**config.mk**
```make
export PLATFORM = asap7
export DESIGN_NAME = mem_access_unit
export DESIGN_NICKNAME = d
export VERILOG_FILES = /design/src/rtl/mem_access_unit.sv
export SDC_FILE = /design/constraint.sdc
export NUM_CORES = 1
export LEC_CHECK = 0
export ABC_CLOCK_PERIOD_IN_PS = 350
export BUFFER_PORTS_ARGS = -buffer_cell BUFx3_ASAP7_75t_R
export CORE_MARGIN = 1
export CORE_UTILIZATION = 45
export CORNER = TC
export CTS_CLUSTER_SIZE = 14
export DETAILED_ROUTE_END_ITERATION = 7
export GPL_TIMING_DRIVEN = 0
export HOLD_SLACK_MARGIN = 8.0
export PLACE_DENSITY = 0.73
export SYNTH_ARGS = -nofsm -noshare
export SYNTH_HDL_FRONTEND = slang
export SYNTH_SLANG_ARGS = --single-unit
export TNS_END_PERCENT = 5
```
**constraint.sdc**
```tcl
# times in ps, capacitances in fF
create_clock -name clk -period 350 [get_ports clk]
set_input_delay 35 -clock clk [delete_from_list [all_inputs] [get_ports clk]]
set_output_delay 35 -clock clk [all_outputs]
set_load 5 [all_outputs]
```
**src/rtl/mem_access_unit.sv**
```systemverilog
// ---------------------------------------------------------------------------------------------
// mem_access_unit
//
// MEM-stage load/store unit. Decodes RV32I loads and stores from the EX/MEM pipeline register,
// issues one word-addressed request/acknowledge transaction per access to a multi-cycle data
// memory, freezes the pipeline while that access is outstanding and returns the aligned,
// sign- or zero-extended load result to the writeback path.
//
// Build option:
//   MEM_TIMEOUT_EN  When defined, an outstanding request is abandoned after TIMEOUT cycles
//                   without acknowledge; the load result is forced to 0 and bus_err is set
//                   until reset. When undefined, a request waits indefinitely and bus_err is 0.
//
// Parameters:
//   ADDR_W   word-address width presented to the memory (byte address bits [ADDR_W+1:2])
//   TIMEOUT  acknowledge wait limit in REQ cycles (MEM_TIMEOUT_EN builds only)
//
// Ports:
//   clk, rstn      clock (rising edge) and asynchronous active-low reset
//   ir_MEM         instruction in MEM stage (opcode [6:0], funct3 [14:12])
//   alu_y_MEM      effective byte address
//   wd_MEM         store data (rs2 value)
//   ext_stall      stall from other pipeline sources; keeps a finished access in DONE
//   stall          freeze request for IF..MEM
//   rd_data        load result for MEM/WB
//   mem_req        request, held until acknowledge
//   mem_we         1 = write
//   mem_addr       word address
//   mem_wdata      lane-replicated write data
//   mem_wstrb      byte enables, 0 for reads
//   mem_rdata      read data, valid with mem_ack
//   mem_ack        single-cycle acknowledge
//   misalign_err   sticky misaligned-access flag
//   bus_err        sticky timeout flag
// ---------------------------------------------------------------------------------------------
module mem_access_unit #(
    parameter int unsigned ADDR_W  = 8,
    parameter int unsigned TIMEOUT = 255
) (
    input  logic              clk,
    input  logic              rstn,
    input  logic [31:0]       ir_MEM,
    input  logic [31:0]       alu_y_MEM,
    input  logic [31:0]       wd_MEM,
    input  logic              ext_stall,
    output logic              stall,
    output logic [31:0]       rd_data,
    output logic              mem_req,
    output logic              mem_we,
    output logic [ADDR_W-1:0] mem_addr,
    output logic [31:0]       mem_wdata,
    output logic [3:0]        mem_wstrb,
    input  logic [31:0]       mem_rdata,
    input  logic              mem_ack,
    output logic              misalign_err,
    output logic              bus_err
);

    localparam logic [6:0] OpLoad  = 7'b0000011;
    localparam logic [6:0] OpStore = 7'b0100011;

    typedef enum logic [1:0] {
        StIdle,
        StReq,
        StDone
    } state_e;

    state_e r_state;
    state_e w_state_nxt;

    // Decode of the instruction currently in MEM
    logic [6:0]  w_opcode;
    logic [2:0]  w_funct3;
    logic [1:0]  w_off;
    logic        w_is_load;
    logic        w_is_store;
    logic        w_valid;
    logic        w_misalign;
    logic        w_access;
    logic [3:0]  w_wstrb;
    logic [31:0] w_wdata;

    // Access state captured at issue; the pipeline is frozen, but the extraction does not
    // rely on that.
    logic [ADDR_W-1:0] r_mem_addr;
    logic              r_mem_we;
    logic [3:0]        r_mem_wstrb;
    logic [31:0]       r_mem_wdata;
    logic [2:0]        r_ld_funct3;
    logic [1:0]        r_ld_off;
    logic              r_is_load;
    logic [31:0]       r_rd_data;
    logic              r_misalign;

    logic [7:0]  w_byte;
    logic [15:0] w_half;
    logic [31:0] w_load_val;
    logic        w_stall;
    logic        w_timeout;
    logic        w_unused;

    assign w_opcode = ir_MEM[6:0];
    assign w_funct3 = ir_MEM[14:12];
    assign w_off    = alu_y_MEM[1:0];

    // -----------------------------------------------------------------------------------------
    // Decode and alignment
    // -----------------------------------------------------------------------------------------
    always_comb begin
        w_is_load  = 1'b0;
        w_is_store = 1'b0;
        w_misalign = 1'b0;
        if (w_opcode == OpLoad) begin
            case (w_funct3)
                3'b000, 3'b001, 3'b010, 3'b100, 3'b101: w_is_load = 1'b1;
                default:                                w_is_load = 1'b0;
            endcase
        end
        if (w_opcode == OpStore) begin
            case (w_funct3)
                3'b000, 3'b001, 3'b010: w_is_store = 1'b1;
                default:                w_is_store = 1'b0;
            endcase
        end
        // funct3[1:0] encodes the access size for every valid load/store
        case (w_funct3[1:0])
            2'b01:   w_misalign = w_off[0];
            2'b10:   w_misalign = (w_off != 2'b00);
            default: w_misalign = 1'b0;
        endcase
    end

    assign w_valid  = w_is_load | w_is_store;
    assign w_access = w_valid & ~w_misalign;

    // -----------------------------------------------------------------------------------------
    // Store lane steering
    // -----------------------------------------------------------------------------------------
    always_comb begin
        w_wstrb = 4'b0000;
        w_wdata = 32'h0000_0000;
        if (w_is_store) begin
            case (w_funct3[1:0])
                2'b00: begin
                    w_wstrb = 4'b0001 << w_off;
                    w_wdata = {4{wd_MEM[7:0]}};
                end
                2'b01: begin
                    w_wstrb = 4'b0011 << {w_off[1], 1'b0};
                    w_wdata = {2{wd_MEM[15:0]}};
                end
                default: begin
                    w_wstrb = 4'b1111;
                    w_wdata = wd_MEM;
                end
            endcase
        end
    end

    // -----------------------------------------------------------------------------------------
    // Load extraction from the acknowledged word
    // -----------------------------------------------------------------------------------------
    always_comb begin
        case (r_ld_off)
            2'b00:   w_byte = mem_rdata[7:0];
            2'b01:   w_byte = mem_rdata[15:8];
            2'b10:   w_byte = mem_rdata[23:16];
            default: w_byte = mem_rdata[31:24];
        endcase
        w_half = r_ld_off[1] ? mem_rdata[31:16] : mem_rdata[15:0];
        case (r_ld_funct3)
            3'b000:  w_load_val = {{24{w_byte[7]}}, w_byte};
            3'b001:  w_load_val = {{16{w_half[15]}}, w_half};
            3'b100:  w_load_val = {24'h00_0000, w_byte};
            3'b101:  w_load_val = {16'h0000, w_half};
            default: w_load_val = mem_rdata;
        endcase
    end

    // -----------------------------------------------------------------------------------------
    // Optional acknowledge timeout
    // -----------------------------------------------------------------------------------------
`ifdef MEM_TIMEOUT_EN
    localparam int unsigned CntW = ($clog2(TIMEOUT + 1) > 8) ? $clog2(TIMEOUT + 1) : 8;
    localparam logic [CntW-1:0] TimeoutVal = CntW'(TIMEOUT);

    logic [CntW-1:0] r_cnt;
    logic [CntW-1:0] w_cnt_inc;
    logic            r_bus_err;

    assign w_cnt_inc = r_cnt + 1'b1;
    // Abort on the REQ cycle whose unacknowledged count would reach TIMEOUT
    assign w_timeout = (r_state == StReq) && !mem_ack && (w_cnt_inc == TimeoutVal);

    always_ff @(posedge clk or negedge rstn) begin
        if (!rstn) begin
            r_cnt     <= '0;
            r_bus_err <= 1'b0;
        end else begin
            if (r_state == StIdle) begin
                r_cnt <= '0;
            end else if ((r_state == StReq) && !mem_ack) begin
                r_cnt <= w_cnt_inc;
            end
            if (w_timeout) begin
                r_bus_err <= 1'b1;
            end
        end
    end

    assign bus_err  = r_bus_err;
    assign w_unused = ^{ir_MEM[31:15], ir_MEM[11:7], alu_y_MEM};
`else
    assign w_timeout = 1'b0;
    assign bus_err   = 1'b0;
    assign w_unused  = ^{ir_MEM[31:15], ir_MEM[11:7], alu_y_MEM, (TIMEOUT == 0)};
`endif

    // -----------------------------------------------------------------------------------------
    // FSM
    // -----------------------------------------------------------------------------------------
    always_ff @(posedge clk or negedge rstn) begin
        if (!rstn) begin
            r_state <= StIdle;
        end else begin
            r_state <= w_state_nxt;
        end
    end

    always_comb begin
        w_state_nxt = r_state;
        w_stall     = 1'b0;
        unique case (r_state)
            StIdle: begin
                if (w_access) begin
                    w_stall     = 1'b1;
                    w_state_nxt = StReq;
                end
            end
            StReq: begin
                w_stall = 1'b1;
                if (mem_ack || w_timeout) begin
                    w_state_nxt = StDone;
                end
            end
            StDone: begin
                // The finished instruction is still in MEM while ext_stall holds; waiting
                // here keeps it from being issued a second time.
                if (!ext_stall) begin
                    w_state_nxt = StIdle;
                end
            end
            default: w_state_nxt = StIdle;
        endcase
    end

    // -----------------------------------------------------------------------------------------
    // Request, result and error registers
    // -----------------------------------------------------------------------------------------
    always_ff @(posedge clk or negedge rstn) begin
        if (!rstn) begin
            r_mem_addr  <= '0;
            r_mem_we    <= 1'b0;
            r_mem_wstrb <= 4'b0000;
            r_mem_wdata <= 32'h0000_0000;
            r_ld_funct3 <= 3'b000;
            r_ld_off    <= 2'b00;
            r_is_load   <= 1'b0;
            r_rd_data   <= 32'h0000_0000;
            r_misalign  <= 1'b0;
        end else begin
            case (r_state)
                StIdle: begin
                    if (w_access) begin
                        r_mem_addr  <= alu_y_MEM[ADDR_W+1:2];
                        r_mem_we    <= w_is_store;
                        r_mem_wstrb <= w_wstrb;
                        r_mem_wdata <= w_wdata;
                        r_ld_funct3 <= w_funct3;
                        r_ld_off    <= w_off;
                        r_is_load   <= w_is_load;
                    end else if (w_valid) begin
                        // Misaligned: access suppressed, result cleared, flag latched
                        r_rd_data  <= 32'h0000_0000;
                        r_misalign <= 1'b1;
                    end
                end
                StReq: begin
                    if (mem_ack) begin
                        if (r_is_load) begin
                            r_rd_data <= w_load_val;
                        end
                    end else if (w_timeout) begin
                        r_rd_data <= 32'h0000_0000;
                    end
                end
                default: ;
            endcase
        end
    end

    assign stall        = w_stall;
    assign mem_req      = (r_state == StReq);
    assign mem_we       = r_mem_we;
    assign mem_addr     = r_mem_addr;
    assign mem_wdata    = r_mem_wdata;
    assign mem_wstrb    = r_mem_wstrb;
    assign rd_data      = r_rd_data;
    assign misalign_err = r_misalign;

endmodule

```
==> impl_metrics.csv, run 1 <==
group,metric,value,unit
cts,root_buffer,"BUFx4",
timing,relSlewSlack,15.5,%
pwr,peakVddDrop,2.20,mV
drt,num_vias,7007,
yosys,ys_seq_elements,86,
global_routing,gr-usage-all-layers,11.1,%
drt,viasPerCell,7.06,
pwr,power.leakage,94.1,nW
drt,drtIter0Drc,145,
global_routing,grt_pass1_wl,3260,um
hold_path,hold_path_class,"input pin to async pin",
cts,clock-sinks,86,
pwr,power.density,5660,nW/um^2
timing,max_freq,2920,MHz
die,initial_utilization,46.2,%
placed_design,place_congestion,0.602,
setup_path,critPathArrivalTime,308,ps
setup_path,cp.required,315,ps
flow_run,timing.max_cap.violations,0,
cts,clk_pin_slew,27,ps
cts,clock_latency,65,ps
placed_design,hpwl,1640,um
die,die_w,15.3,um
cts,clock_path_buffers,2,
die,row_count,48,
die,die-area,233,um^2
setup_path,reg2reg_to,"rd_data[26]",
cells_and_area,diodes,0,
cells_and_area,drive_gt1_share,49.1,%
status,status,"finished clean",
cts,cts_inserted_buffers,9,
drt,drc_errors,0,
cells_and_area,layout_common_cells,"BUFx3 (179), INVx1 (96), AO21x1 (91)",
cells_and_area,area_growth,32.6,%
setup_path,crit_type,"flip-flop to primary output",
cts,cts_tree,"built",
timing,fin_skew,3.85,ps
timing,setup_viol,0,
yosys,netlist_instances,589,
placed_design,io_buffer_count,166,
cells_and_area,fillCellCount,918,
die,die_y,15.3,um
timing,hold_viol_final,0,
yosys,yosysUniqueCellTypes,38,
timing,min_period,343,ps
cells_and_area,multi_input_area,38.4,um^2
drt,final_antenna_net_count,0,
die,ioPinCount,213,
yosys,seq_area_frac_synth,41.2,%
setup_path,end_kind,"primary output",
setup_path,critPathLaunchType,"flip-flop",
setup_path,r2r-start,"r_ld_off[0]",
yosys,avgSynthCellArea,0.134,um^2
pwr,p_total,0.000595,W
drt,routed_wl,2120,um
global_routing,grt_pass1_vias,6588,
yosys,ys_async_sr_fraction,100,%
yosys,yosys_warnings,1,
cells_and_area,fin_nets,1024,
cts,cts_htree_levels,3,
global_routing,grt_max_degree,87,
timing,min_period_over_period,98.0,%
timing,drv_slew,0,
timing,holdWs,12.6,ps
setup_path,worstPathMaxFanout,6,
drt,dr.pass1.iters,4,
cells_and_area,final_common_cell,"BUFx3",
global_routing,grt-ovfl-total,0,
setup_path,rrSetupSlack,16,ps
cells_and_area,ff_latch_area,32.6,um^2
timing,tightest_slew,270,ps
drt,wl_per_cell,2.13,um
yosys,ys.flop_type,"DFFASRHQNx1",
die,core_area,171,um^2
setup_path,reg2reg_depth,6,
timing,grt_setup_unrepaired,"true",
yosys,synthesis.area,79.2,um^2
[synthesized netlist by cell type (2+ instances only)]
cell type    instances  area [um^2]
INVx1               97         4.24
AO21x1              91         7.96
DFFASRHQNx1         86         32.6
AND2x2              49         4.29
AO22x2              36         5.25
AND3x1              34         2.97
BUFx2               33         2.41
AO21x2              26         2.65
OA21x2              21         2.14
AO32x1              16         1.87
NAND2x1              9        0.787
OA211x2              9         1.05
OR2x2                9        0.787
OR3x1                9        0.787
BUFx3                7        0.612
OAI21x1              7        0.816
AO22x1               6        0.787
AO31x2               6         1.40
BUFx6f               6        0.875
AO211x2              4        0.933
AO221x1              4        0.583
NOR2x1               4        0.350
OA221x2              4        0.933
AND4x1               2        0.204
[metrics by stage]
stage	util, %	setup TNS, ps	worst slack (ps)	cells	area, um^2
after floorplan	-	0	60.4	674	82.9
after global placement	58.5	0	30.9	936	100
after detailed placement	58.5	0	27.3	936	100
after CTS	61.1	0	4.41	990	105
after global routing	61.3	-4.76	-4.76	993	105
final	61.3	0	7.07	993	105
[per-layer routing]
layer	track usage, %	vias up	wire (um)
M1	-	2557	-
M6	0	0	0
M2	23.8	3736	704
M5	3.82	0	95
M7	0	-	0
M4	3.54	118	281
M3	23.0	596	1040
[critical path: stages (launching register included)]
cell	delay [ps]
DFFASRHQNx1	73
NAND2x1	12
OR5x1	47
OR4x2	50
BUFx6f	22
NAND2x1	10
BUFx3	26
[kinds of logic (layout without fill, tap and decap cells)]
family / after synthesis / in the layout / share of synthesized area (%)
DFF: 86 / 86 / 41.2
other: 2 / 87 / 0.110
and+or+nand+nor: 123 / 123 / 14.1
AOI/OAI and AO/OA: 235 / 235 / 34.3
buffers and inverters: 143 / 366 / 10.3
[how the worst max path moves through the flow]
stage	from	to	slack (ps)	cells after the start
floorplan	r_ld_off[0]	rd_data[8]	60	6
global placement	r_ld_off[0]	rd_data[14]	31	6
detailed placement	r_ld_off[0]	rd_data[14]	27	6
CTS	r_state[0]	stall	4	6
global route	r_state[0]	stall	-5	6
finish	r_state[0]	stall	7	6
[flip-flops by register name, summed over array words and instances, names as in the netlist]
signal / count
mem_we: 1
r_is_load: 1
mem_wdata: 32
mem_addr: 8
r_ld_off: 2
misalign_err: 1
r_ld_funct3: 3
mem_wstrb: 4
rd_data: 32
r_state: 2
[layout make-up]
| cell class | instances | area share (%) |
|---|---|---|
| buffer | 44 | 3.57 |
| inverter | 97 | 4.05 |
| tap | 96 | 2.67 |
| clock buffer | 14 | 1.44 |
| tie | 87 | 3.62 |
| timing repair buffer | 209 | 16.9 |
| sequential | 86 | 31.0 |
| clock inverter | 2 | 0.167 |
| multi-input combinational | 358 | 36.5 |
[report_power, final]
part           internal, W  total, W  switching [W]
registers         0.000196  0.000204     0.00000770
logic            0.0000981  0.000210       0.000112
clock network    0.0000789  0.000181       0.000102
[what timing repair did]
item / 4_1_cts / 5_1_grt
pin swaps: 2 / 1
hold buffers: 35 / 2
endpoints found under the hold margin: 36 / 4
resized for setup: 1 / 0
setup buffers: 4 / 2
setup endpoints to repair: 2 / 2
No activity file was read; power rests on OpenSTA's default activity.
==> run 2, diff against run 1 <==
PLACE_DENSITY = 0.84   (was 0.73)
==> impl_metrics.csv, run 2 (synthesis results as in run 1) <==
group,metric,value,unit
status,status,"finished clean",
drt,final_antenna_net_count,0,
timing,fin_skew,4.18,ps
cts,clk_pin_slew,25,ps
pwr,peakVddDrop,2.03,mV
drt,routed_wl,2090,um
timing,setup_viol,0,
die,initial_utilization,46.2,%
timing,max_freq,2870,MHz
setup_path,reg2reg_depth,6,
flow_run,timing.max_cap.violations,0,
die,die-area,233,um^2
timing,min_period,348,ps
setup_path,critPathLaunchType,"flip-flop",
timing,drv_slew,0,
cells_and_area,area_growth,31.8,%
die,row_count,48,
cts,clock_latency,65,ps
cells_and_area,layout_common_cells,"BUFx3 (175), INVx1 (95), AO21x1 (91)",
global_routing,grt-ovfl-total,0,
timing,min_period_over_period,99.6,%
timing,tightest_slew,275,ps
global_routing,top_usage_layer,"M2",
global_routing,gr-usage-all-layers,10.9,%
cells_and_area,drive_gt1_share,48.9,%
pwr,power.density,5500,nW/um^2
cts,cts_tree,"built",
timing,holdWs,11.6,ps
placed_design,place_area,100,um^2
cts,cts_inserted_buffers,9,
timing,grt_setup_unrepaired,"true",
global_routing,grt_pass1_vias,6302,
die,die_w,15.3,um
cells_and_area,fillCellCount,917,
drt,wl_per_cell,2.12,um
cts,clock_path_buffers,2,
cts,root_buffer,"BUFx4",
setup_path,crit_type,"flip-flop to primary output",
placed_design,place_congestion,0.606,
drt,drc_errors,0,
drt,drtIter0Drc,163,
hold_path,hold_path_class,"input pin to async pin",
drt,dr.pass1.iters,4,
placed_design,hpwl,1610,um
global_routing,grt_use_m3,21.6,%
drt,num_vias,6784,
drt,viasPerCell,6.88,
timing,relSlewSlack,14.0,%
setup_path,critPathArrivalTime,313,ps
die,core_area,171,um^2
global_routing,grt_pass1_wl,3180,um
cells_and_area,final_common_cell,"BUFx3",
setup_path,end_kind,"primary output",
timing,hold_viol_final,0,
cells_and_area,diodes,0,
cts,clock-sinks,86,
global_routing,m2_usage,23.7,%
cts,cts_htree_levels,3,
global_routing,grtUsagem4,5.19,%
global_routing,grt_max_degree,87,
setup_path,cp.required,315,ps
pwr,power.leakage,93.1,nW
die,die_y,15.3,um
cells_and_area,final_area,104,um^2
setup_path,worstPathMaxFanout,10,
cells_and_area,fin_nets,1019,
placed_design,io_buffer_count,166,
die,ioPinCount,213,
==> run 2: final cells by class <==
cell class	instances	area (um^2)	share of cell area, %
timing repair buffer	203	17.2	16.5
tie	87	3.81	3.64
buffer	45	3.82	3.66
inverter	97	4.27	4.09
tap	96	2.80	2.68
sequential	86	32.6	31.2
multi-input combinational	358	38.4	36.8
clock buffer	13	1.34	1.28
clock inverter	1	0.0729	0.0698
==> run 2: final timing paths <==
path	start	end	slack [ps]
worst max-delay path	r_state[1]	stall	2
worst min-delay path	rstn	rd_data[3]	12
worst max register to register	r_ld_off[0]	rd_data[26]	20
worst min register to register	misalign_err	misalign_err	55
max in group asynchronous	rstn	mem_wdata[10]	273
min in group clk	mem_rdata[5]	rd_data[5]	12
==> run 2: per-stage QoR <==
stage / TNS (ps) / util (%) / total power (W) / std cells / worst slack [ps]
after floorplan: 0 / - / 0.000343 / 674 / 60.4
after global placement: 0 / 58.5 / 0.000409 / 936 / 31.5
after detailed placement: 0 / 58.5 / 0.000410 / 936 / 30.0
after CTS: 0 / 60.8 / 0.000575 / 985 / 0.467
after global routing: -9.85 / 60.9 / 0.000594 / 986 / -9.85
final: 0 / 60.9 / 0.000575 / 986 / 1.54
==> run 2: timing repair <==
action                                  4_1_cts  5_1_grt
gates resized for setup                       2        1
cloned                                        0        0
endpoints found under the hold margin        32        2
pin swaps                                     2        0
endpoints found under the setup margin        2        2
hold buffers                                 33        2
setup buffers                                 2        0
==> run 2: report_power, final <==
group          internal (W)  total (W)  switching, W
Sequential         0.000196   0.000204    0.00000782
Combinational     0.0000977   0.000209      0.000111
Clock             0.0000679   0.000162     0.0000941
Total              0.000362   0.000575      0.000213
==> run 2: per-layer routing <==
metal  wire, um  vias to the layer above
M2          674                     3591
M3         1000                      563
M4          337                       85
M1            -                     2545
M6            0                        0
M7            0                        -
M5           77                        0
==> run 2: critical path: stages (launching register included) <==
cell	delay (ps)
DFFASRHQNx1	75
NAND2x1	14
OR5x1	44
OR4x2	52
BUFx6f	25
NAND2x1	11
BUFx3	25
==> run 3, diff against run 2 <==
SETUP_SLACK_MARGIN = 40.0   (was default)
==> impl_metrics.csv, run 3 (synthesis results as in run 1) <==
group,metric,value,unit
cts,clock_path_buffers,2,
drt,viasPerCell,6.95,
cts,cts_htree_levels,3,
die,core_area,171,um^2
drt,routed_wl,2100,um
cts,root_buffer,"BUFx4",
drt,drt-m2-wl,673,um
drt,wl_per_cell,2.12,um
cells_and_area,final_common_cell,"BUFx3",
placed_design,place_congestion,0.606,
setup_path,critPathLaunchType,"flip-flop",
hold_path,hold_path_class,"input pin to async pin",
die,initial_utilization,46.2,%
setup_path,critPathArrivalTime,307,ps
placed_design,dp_cells,936,
timing,hold_viol_final,0,
die,die_y,15.3,um
setup_path,cp.required,315,ps
setup_path,crit_buf_inv,2,
die,die_w,15.3,um
pwr,power.density,5490,nW/um^2
cells_and_area,post_layout_nonfiller_instances,989,
setup_path,slowest_delay,76,ps
cells_and_area,layout_common_cells,"BUFx3 (177), INVx1 (93), AO21x1 (91)",
pwr,power.leakage,94.5,nW
drt,drc_errors,0,
global_routing,grt_pass1_wl,3180,um
setup_path,cp_top_family,"simple AND/OR/NAND/NOR gates",
flow_run,timing.max_cap.violations,0,
drt,route.m3.wl,1010,um
cells_and_area,drive_gt1_share,49.5,%
cells_and_area,diodes,0,
die,row_count,48,
timing,fin_skew,4.03,ps
timing,relSlewSlack,12.2,%
global_routing,grt_pass1_vias,6311,
cts,clk_pin_slew,25,ps
setup_path,end_kind,"primary output",
setup_path,cpMostUsedCell,"BUFx6f",
drt,m4_length,338,um
setup_path,crit_chain,"NAND2x1 -> OR5x1 -> OR4x2 -> BUFx6f -> NAND2x2 -> BUFx6f",
pwr,peakVddDrop,2.03,mV
timing,setup_viol,0,
cells_and_area,fin_nets,1022,
cts,cts_inserted_buffers,9,
status,status,"finished clean",
timing,grt_setup_unrepaired,"true",
setup_path,crit_type,"flip-flop to primary output",
cells_and_area,fillCellCount,919,
drt,dr.pass1.iters,4,
cts,clock-sinks,86,
die,die-area,233,um^2
placed_design,io_buffer_count,166,
cts,clock_latency,65,ps
timing,timing.final.ws_setup,7.54,ps
timing,tightest_slew,281,ps
die,ioPinCount,213,
timing,max_freq,2920,MHz
setup_path,worstPathMaxFanout,5,
global_routing,grt-ovfl-total,0,
timing,drv_slew,0,
placed_design,place_ws,30.0,ps
global_routing,gr-usage-all-layers,10.9,%
timing,min_period,342,ps
cts,cts_tree,"built",
drt,num_vias,6869,
global_routing,grt_max_degree,87,
drt,final_antenna_net_count,0,
drt,drtIter0Drc,148,
placed_design,hpwl,1610,um
cells_and_area,area_growth,32.5,%
setup_path,crit_slowest_cell,"DFFASRHQNx1",
pwr,p_total,0.000577,W
timing,min_period_over_period,97.8,%
## run 3: changes by cell type in the layout (fill, tap and decap cells not counted), sizes merged
cell  change
BUF       +3
## run 3: where the power goes
| group | switching [W] | internal, W |
|---|---|---|
| Sequential | 0.00000800 | 0.000196 |
| Clock | 0.0000945 | 0.0000679 |
| Combinational | 0.000112 | 0.0000985 |
## run 3: layout make-up
class	count	area, um^2	share of cell area [%]
Multi-Input combinational cell	358	38.5	36.7
Sequential cell	86	32.6	31.1
Timing Repair Buffer	205	17.5	16.7
Inverter	97	4.30	4.10
Buffer	46	4.04	3.85
Tie cell	87	3.81	3.63
Tap cell	96	2.80	2.67
Clock buffer	13	1.34	1.28
Clock inverter	1	0.0729	0.0695
## run 3: per-layer routing
layer | vias up | part of all wire, % | track usage (%)
M1 | 2551 | - | -
M2 | 3650 | 32 | 23.7
M7 | - | 0 | 0
M3 | 580 | 48 | 21.6
M5 | 0 | 3.7 | 2.79
M6 | 0 | 0 | 0
M4 | 88 | 16 | 5.19
## run 3: what timing repair did
item                                    4_1_cts  5_1_grt
resized for setup                             3       13
pin swaps                                     3        4
hold endpoints to repair                     32        2
cloned                                        0        0
hold buffers                                 33        2
setup buffers                                 3        1
endpoints found under the setup margin       22       22
## run 3: worst paths after layout
path | from | end | slack [ps] | depth (start not counted)
setup / recovery | r_state[1] | stall | 8 | 6
max in group asynchronous | rstn | mem_wdata[10] | 271 | 1
hold reg to reg | misalign_err | misalign_err | 55 | 1
min in group clk | mem_rdata[5] | rd_data[5] | 11 | 4
setup reg to reg | r_ld_off[0] | rd_data[26] | 46 | 6
hold / removal | rstn | rd_data[3] | 10 | 1
## run 3: per-stage QoR
step	TNS, ps	util, %	area (um^2)	hold WS [ps]
after detailed placement	0	58.5	100	55.9
after floorplan	0	-	82.9	13.8
after global routing	-2.16	61.2	105	8.21
after CTS	0	60.9	104	8.79
final	0	61.2	105	9.84
after global placement	0	58.5	100	56.1
## run 3: worst reg2reg max path: cells and delay by family (launching register included)
| kind | cells | stage delay (ps) |
|---|---|---|
| buffers and inverters | 2 | 67 |
| DFF | 1 | 89 |
| AOI/OAI and AO/OA | 3 | 79 |
| and+or+nand+nor | 1 | 52 |
